--- src/rtl/win_avg_monitor.sv ---
// Sliding-window moving average over the last 2^LOG2_WIN samples, with a hysteresis threshold flag.
// Define WIN_AVG_PEAK_EN to register the highest valid average on `peak`; otherwise `peak` is tied to 0.
module win_avg_monitor #(
    parameter int DW       = 8,
    parameter int LOG2_WIN = 2,
    parameter int TH_HI    = 100,
    parameter int TH_LO    = 80
) (
    input  logic                clk,
    input  logic                rst_n,
    input  logic                en,
    input  logic [DW-1:0]       din,
    input  logic                clr,
    output logic [DW-1:0]       avg,
    output logic                avg_vld,
    output logic                over,
    output logic [LOG2_WIN:0]   fill_cnt,
    output logic [DW-1:0]       peak
);

    localparam int              WIN     = 1 << LOG2_WIN;
    localparam int              SW      = DW + LOG2_WIN;
    localparam int              CW      = LOG2_WIN + 1;
    localparam logic [CW-1:0]   WIN_CNT = CW'(WIN);
    localparam logic [DW-1:0]   TH_HI_V = DW'(TH_HI);
    localparam logic [DW-1:0]   TH_LO_V = DW'(TH_LO);

    typedef enum logic [1:0] {EMPTY, FILL, RUN} state_t;

    state_t                 state_q, state_nxt;
    logic [DW-1:0]          win_buf [WIN];
    logic [LOG2_WIN-1:0]    wr_ptr;
    logic [SW-1:0]          sum_q, sum_nxt;
    logic [CW-1:0]          fill_q, fill_nxt;
    logic [DW-1:0]          avg_nxt;
    logic                   over_nxt;

    assign fill_cnt = fill_q;

    always_comb begin
        // NOTE: every signal written here gets a value up front, so no path can infer a latch.
        // Modulo-2^SW arithmetic: the intermediate may wrap, but the final sum always fits.
        sum_nxt   = sum_q + SW'(din) - SW'(win_buf[wr_ptr]);
        avg_nxt   = sum_nxt[SW-1:LOG2_WIN];
        fill_nxt  = (state_q == RUN) ? WIN_CNT : fill_q + CW'(1);
        state_nxt = (fill_nxt == WIN_CNT) ? RUN : FILL;
        over_nxt  = over;
        if (avg_nxt >= TH_HI_V) begin
            over_nxt = 1'b1;
        end else if (avg_nxt <= TH_LO_V) begin
            over_nxt = 1'b0;
        end
    end

`ifdef WIN_AVG_PEAK_EN
    logic [DW-1:0] peak_q;
    assign peak = peak_q;
`else
    assign peak = '0;
`endif

    always_ff @(posedge clk or negedge rst_n) begin
        if (!rst_n) begin
            // NOTE: the buffer is reset deliberately; the running sum subtracts the evicted entry, so history must start at zero.
            for (int i = 0; i < WIN; i++) win_buf[i] <= '0;
            wr_ptr  <= '0;
            sum_q   <= '0;
            fill_q  <= '0;
            state_q <= EMPTY;
            avg     <= '0;
            avg_vld <= 1'b0;
            over    <= 1'b0;
`ifdef WIN_AVG_PEAK_EN
            peak_q  <= '0;
`endif
        end else if (clr) begin
            // A simultaneous sample is dropped; avg deliberately keeps its last value.
            for (int i = 0; i < WIN; i++) win_buf[i] <= '0;
            wr_ptr  <= '0;
            sum_q   <= '0;
            fill_q  <= '0;
            state_q <= EMPTY;
            avg_vld <= 1'b0;
            over    <= 1'b0;
`ifdef WIN_AVG_PEAK_EN
            peak_q  <= '0;
`endif
        end else if (en) begin
            win_buf[wr_ptr] <= din;
            wr_ptr          <= wr_ptr + LOG2_WIN'(1);
            sum_q           <= sum_nxt;
            fill_q          <= fill_nxt;
            state_q         <= state_nxt;
            avg_vld         <= (state_nxt == RUN);
            if (state_nxt == RUN) begin
                avg  <= avg_nxt;
                over <= over_nxt;
`ifdef WIN_AVG_PEAK_EN
                if (avg_nxt > peak_q) peak_q <= avg_nxt;
`endif
            end
        end else begin
            avg_vld <= 1'b0;
        end
    end

endmodule

--- config.mk ---
export PLATFORM = ihp-sg13g2
export DESIGN_NAME = win_avg_monitor
export DESIGN_NICKNAME = d
export VERILOG_FILES = /design/src/rtl/win_avg_monitor.sv
export SDC_FILE = /design/constraint.sdc
export NUM_CORES = 1
export LEC_CHECK = 0
export BUFFER_PORTS_ARGS = -buffer_cell sg13g2_buf_1
export CAP_MARGIN = 20
export CORE_MARGIN = 20
export CORE_UTILIZATION = 32
export CTS_CLUSTER_DIAMETER = 30
export DETAILED_ROUTE_END_ITERATION = 12
export GPL_TIMING_DRIVEN = 0
export MAX_ROUTING_LAYER = Metal4
export PLACE_DENSITY = 0.53
export SETUP_SLACK_MARGIN = 0.4
export SLEW_MARGIN = 40
export SYNTH_ARGS = -nofsm -noshare
export SYNTH_HDL_FRONTEND = slang
export SYNTH_SLANG_ARGS = --single-unit
--- constraint.sdc ---
create_clock -name clk -period 2.85 [get_ports clk]
set_input_delay 0.1425 -clock clk [delete_from_list [all_inputs] [get_ports clk]]
set_output_delay 0.1425 -clock clk [all_outputs]
set_load 0.005 [all_outputs]
Yosys cells after proc, flatten, opt, wreduce, memory -nomap -nowiden
Cells that the tools add are included.
{"block": "totals", "regBits": 59, "mem_bits_ro": 0, "ramBits": 0, "out_inout_bits": 21, "memories": 0, "wordCells": 55, "latchBits": 0, "inputBits": 12}
{"block": "classes", "n_mul": 0, "mux": 25, "magnitude_cmp": 4, "addsub": 4, "eq_ne": 3, "div": 0, "shifts": 0, "n_reduce_logical": 6, "bitwise_logic": 2}
{"op": "32-bit two-way mux", "count": 2}
{"op": "32-bit bitwise mux", "count": 1}
{"op": "8-bit two-way mux", "count": 3}
{"op": "10-bit two-way mux", "count": 2}
{"op": "8-bit binary-select mux with 2-bit select", "count": 1}
{"op": "8-bit demux with 2-bit select", "count": 1}
{"op": "10-bit by 8-bit adder with 10-bit output", "count": 1}
{"op": "2-bit two-way mux", "count": 5}
{"op": "10-bit by 8-bit subtractor with 10-bit output", "count": 1}
{"op": "3-bit two-way mux", "count": 3}
{"op": "8-bit by 7-bit >= comparator with 1-bit output (second input constant)", "count": 1}
{"op": "8-bit by 7-bit <= comparator with 1-bit output (second input constant)", "count": 1}
{"op": "1-bit two-way mux", "count": 7}
{"op": "3-bit AND reduction", "count": 2}
{"op": "2-bit == test (second input constant)", "count": 2}
{"op": "2-bit nonzero test", "count": 2}
{"op": "3-bit by 1-bit adder with 3-bit output (second input constant)", "count": 1}
{"op": "3-bit == test (second input constant)", "count": 1}
{"op": "3-bit >= comparator (second input constant)", "count": 1}
{"op": "3-bit by 1-bit < comparator with 1-bit output (second input constant)", "count": 1}
{"op": "2-bit NOT with 3-bit output", "count": 1}
{"op": "3-bit nonzero test", "count": 1}
{"op": "2-bit by 1-bit adder with 2-bit output (second input constant)", "count": 1}
{"op": "1-bit logical AND", "count": 1}
{"op": "1-bit NOT", "count": 1}

Depth between registers and ports, before layout
{"block": "depth", "word_depth": 11, "mapped_depth": 16, "mapped_depth_nobuf": 12}

Worst setup path before layout
Ideal clock, no wire load.
{"block": "synth_path", "path_kind": "flip-flop to flip-flop", "from": "register wr_ptr[0]", "to": "register over", "n_path_buf": 1, "setup_slack_ns": 0.761, "setup_ns": 0.127, "required_time_ns": 2.723, "t_arrival_ns": 1.962, "path_stages_with_launch": 14, "synth_period_minus_slack_ns": 2.089, "path_cell_list": "dfrbpq_1 buf_16 mux4_1 xnor2_1 a21oi_2 or3_2 nand3_1 nand4_1 nand4_1 a21o_1 a221oi_1 mux2_2 mux2_1 o21ai_1"}
{"block": "synth_between", "elab_chain_cells": 10, "word_cells_on_any_way": 13, "cone_classes": "1 x add/sub; 2 x order compare; 7 x mux; 1 x bitwise; 2 x reduce/logical"}
{"element": "start, declared", "line_no": "32", "text": "logic [LOG2_WIN-1:0] wr_ptr;"}
{"element": "start signal, assigned", "line_no": "90", "text": "wr_ptr <= wr_ptr + LOG2_WIN'(1);"}
{"element": "2-bit NOT with 3-bit output (not written as such) (*)", "line_no": "43", "text": "sum_nxt = sum_q + SW'(din) - SW'(win_buf[wr_ptr]);"}
{"element": "8-bit binary-select mux with 2-bit select (*)", "line_no": "43"}
{"element": "8-bit two-way mux (not written as such) (*) (2 in a row)", "line_no": "43"}
{"element": "10-bit by 8-bit subtractor with 10-bit output (*)", "line_no": "43"}
{"element": "8-bit by 7-bit >= comparator with 1-bit output", "line_no": "48", "text": "if (avg_nxt >= TH_HI_V) begin"}
{"element": "1-bit two-way mux", "line_no": "48"}
{"element": "1-bit two-way mux", "line_no": "95", "text": "if (state_nxt == RUN) begin"}
{"element": "1-bit two-way mux", "line_no": "88", "text": "end else if (en) begin"}
{"element": "1-bit two-way mux", "line_no": "76", "text": "end else if (clr) begin"}
{"element": "end signal, assigned", "line_no": "97", "text": "over <= over_nxt;"}
{"element": "end, declared", "line_no": "16", "text": "output logic over,"}
Every way passes the cells marked *; elsewhere a longest branch is shown, timed or not. The select of a mux whose other input is x is not followed.
A chain may end at the register's enable or synchronous reset.

Worst setup path in the final report
Ends and elaborated chain as after synthesis.

==> metrics.yaml <==
run_status:
  status: "complete, but fails checks"
  violations: "max-fanout violations"
place:
  post-place-cells: 492
  dp_hpwl_um: 11000
  gp_congestion: 0.574
  port_buffers: 16
min_path:
  holdCritPathClass: "in2reg"
  min_from: "din[1]"
finish:
  syn2layout_area_growth_pct: 20.4
  most-common-layout-cells: "93 x buf_1, 79 x nand2_1, 57 x dfrbpq_1, 56 x a21oi_1, 36 x nor2_1"
  n_antenna_cell: 0
  fin_cells: 542
  multi_input_area_um2: 3450
  fill_cells: 1261
  layout.nets: 551
  seq_area_um2: 2890
  drive_gt1_share_pct: 9.23
  utilization_pct: 40.4
  final_common_cell: "buf_1"
timing:
  drv_fanout: 1
  worst_pin_slew_ns: 0.707
  skew_ns: 0.00752
  rsz0062_at_grt: "true"
  fmax_mhz: 428
  tns_ns: 0
  slew_viol_final: 0
  fin_crit_sh_pct: 81.9
  maxSlewHeadroom_pct: 71.8
  finalHoldViolations: 0
  min_period_ns: 2.33
  setup_viol: 0
  holdWs_ns: 0.106
critical_path:
  path_class: "reg2reg"
  cp_slowest_cell: "dfrbpq_2"
  crit_path_start: "wr_ptr[0]$_DFFE_PN0P_"
  path_common_cell: "o21ai_1"
  critPathMaxStageDelay_ns: 0.20
  worst_setup_path_end_kind: "flip-flop"
  start_kind: "flip-flop"
  cp_data_arrival_time_ns: 2.49
  cp_max_fo: 5
  crit_family: "simple AND/OR/NAND/NOR gates"
  cp_num_buf_inv: 3
  crit-reg2reg-launch: "wr_ptr[0]$_DFFE_PN0P_"
  crit_path_cell_trace: "buf_16 > buf_1 > mux4_1 > xnor2_1 > o21ai_1 > and3_2 > a21oi_2 > nand3_1 > and4_1 > buf_8 > mux2_1 > or2_1 > o21ai_1 > nand4_1 > o21ai_1"
  cp.required_ns: 3.01
synthesis:
  synthMuxAreaShare_pct: 6.89
  synth.avg_cell_area_um2: 15.4
  syn_inst: 442
  ys_types: 39
  synth_comb_area_leader: "simple AND/OR/NAND/NOR gates"
  ys_seq_elements: 59
  yosys.area_share.simple_pct: 24.3
  ys_seq_area_share_pct: 42.4
  synth_area_leaders: "dfrbpq_1 42%, nand2_1 8.4%, a21oi_1 7.7%"
  yosysWarnings: 1
  synthXorXnorAreaFrac_pct: 6.17
  synth_compound_area_share_pct: 13.1
  syn_area_um2: 6820
  synth_top_area_share_pct: 42.4
  yosysTopAreaCell: "dfrbpq_1"
routing:
  route.metal4.wl_um: 324
  wl_per_cell_um: 27.4
  metal3WireLength_um: 6740
  drt_iter0_drc: 174
  drc: 0
  drt_first_pass_iters: 4
  vias_per_cell: 6.16
  metal2_length_um: 7790
  ant_nets: 0
  routed_wl_um: 14800
  num_vias: 3337
global_route:
  overflow: 0
  grt_max_degree: 17
  antenna_found_initial: 0
  grt_usage_pct: 8.14
  grt_pass1_vias: 3298
  grt_pass1_wl_um: 22600
pwr:
  ir_worst_vdd_mv: 19.8
  internal_power_mw: 2.56
  pwr_density_cell_nw_per_um2: 414
  combPwrFrac_pct: 27.3
  sw_frac_of_total_pct: 24.7
  leakage_nw: 807
  clkPwrFrac_pct: 34.0
  switchingPower_mw: 0.841
  power.sequential.fraction_pct: 38.8
clocking:
  cts-root-buf: "buf_8"
  hold_buffers: 0
  cts_buffers: 17
  cts_tree: "built"
  insertion_delay_ns: 0.29
  cts_sinks: 59
  cts_buffer_depth: 2
  cts.clk_slew.worst_paths_ns: 0.03
  h-tree-depth: 4
die:
  io_pins: 33
  initial_core_util_pct: 33.5
  die_w_um: 186
  dieArea_um2: 34600
  core-area_um2: 20300
  num_rows: 37
  tapCellCount: 0
  die_h_um: 186
run:
  max_cap_viol_count: 0
flip-flops by register name (all words and copies together), names as in the netlist:
register,cells
fill_cnt,3
sum_q,10
state_q,2
avg,8
over,1
wr_ptr,2
avg_vld,1
win_buf,32
worst paths after layout:
kind / cells past startpoint / slack [ns] / to
setup / recovery: 15 / 0.52 / over$_DFFE_PN0P_
hold / removal: 3 / 0.11 / win_buf[9]$_DFFE_PN0P_
setup reg to reg: 15 / 0.52 / over$_DFFE_PN0P_
hold reg to reg: 2 / 0.30 / win_buf[21]$_DFFE_PN0P_
max in group asynchronous: 4 / 2.18 / sum_q[6]$_DFFE_PN0P_
min in group asynchronous: 3 / 0.32 / wr_ptr[1]$_DFFE_PN0P_
Yosys cell counts:
| library cell | instances |
|---|---|
| nand2_1 | 79 |
| dfrbpq_1 | 59 |
| a21oi_1 | 58 |
| nor2_1 | 36 |
| buf_1 | 30 |
| xnor2_1 | 19 |
| nand2b_1 | 17 |
| o21ai_1 | 17 |
| inv_1 | 10 |
| nand3_1 | 10 |
| nor2b_1 | 10 |
| xor2_1 | 10 |
| a21o_1 | 8 |
| mux2_1 | 8 |
| mux4_1 | 8 |
| and2_1 | 7 |
| nor3_1 | 7 |
| nand4_1 | 6 |
| or2_1 | 5 |
| a221oi_1 | 4 |
| or3_1 | 4 |
| buf_16 | 3 |
| buf_2 | 3 |
| nor4_1 | 3 |
| a21oi_2 | 2 |
| a22oi_1 | 2 |
| buf_4 | 2 |
| nand2b_2 | 2 |
| nand3b_1 | 2 |
| nor2b_2 | 2 |
| and3_2 | 1 |
| and4_1 | 1 |
| buf_8 | 1 |
| mux2_2 | 1 |
| nor2_2 | 1 |
| nor3_2 | 1 |
| or3_2 | 1 |
| or4_1 | 1 |
| tielo | 1 |
logic make-up after synthesis:
kind of cell	count (synthesis)
simple gates	196
buf+inv	49
flops	59
xor+xnor	29
other cells	1
compound gates	91
mux	17
power by group through the flow:
stage / Combinational (mW) / Clock (mW) / Sequential (mW)
finish: 0.927 / 1.15 / 1.32
global route: 1.03 / 1.21 / 1.33
CTS: 0.823 / 1.17 / 1.32
detailed placement: 0.815 / 0 / 1.33
global placement: 0.787 / 0 / 1.33
floorplan: 0.619 / 0 / 1.32
layout make-up:
type / count / share of cell area, %
Clock buffer: 17 / 9.12
Inverter: 10 / 0.685
Buffer: 39 / 5.48
Timing Repair Buffer: 71 / 6.49
Multi-Input combinational cell: 333 / 42.0
Sequential cell: 59 / 35.2
Tie cell: 8 / 0.707
Clock inverter: 5 / 0.331
through the flow:
stage | power (mW) | setup WS [ns] | area [um^2]
floorplan | 1.94 | 0.761 | 6870
global placement | 2.12 | 0.453 | 6990
detailed placement | 2.14 | 0.299 | 7190
CTS | 3.31 | 0.432 | 7970
global route | 3.57 | 0.337 | 8220
finish | 3.40 | 0.516 | 8220
routing by layer:
| layer | part of all wire, % | vias up | GRT usage (%) |
|---|---|---|---|
| Metal5 | 0 | - | - |
| Metal4 | 2.2 | 0 | 0 |
| Metal2 | 52 | 1547 | 14.4 |
| Metal3 | 45 | 63 | 9.64 |
| Metal1 | - | 1727 | - |
timing repair:
item | in CTS | in global routing
endpoints found under the hold margin | 0 | 0
resized for setup | 1 | 11
setup buffers | 1 | 27
gates cloned | 0 | 0
setup endpoints to repair | 5 | 5
pin swaps | 1 | 21
worst reg2reg max path, stage by stage, from the launching register on:
cell,delay [ns]
dfrbpq_2,0.20
buf_16,0.08
buf_1,0.10
mux4_1,0.20
xnor2_1,0.20
o21ai_1,0.17
and3_2,0.17
a21oi_2,0.09
nand3_1,0.08
and4_1,0.20
buf_8,0.09
mux2_1,0.15
or2_1,0.11
o21ai_1,0.15
nand4_1,0.16
o21ai_1,0.06
Power figures use the tool's default switching activity.
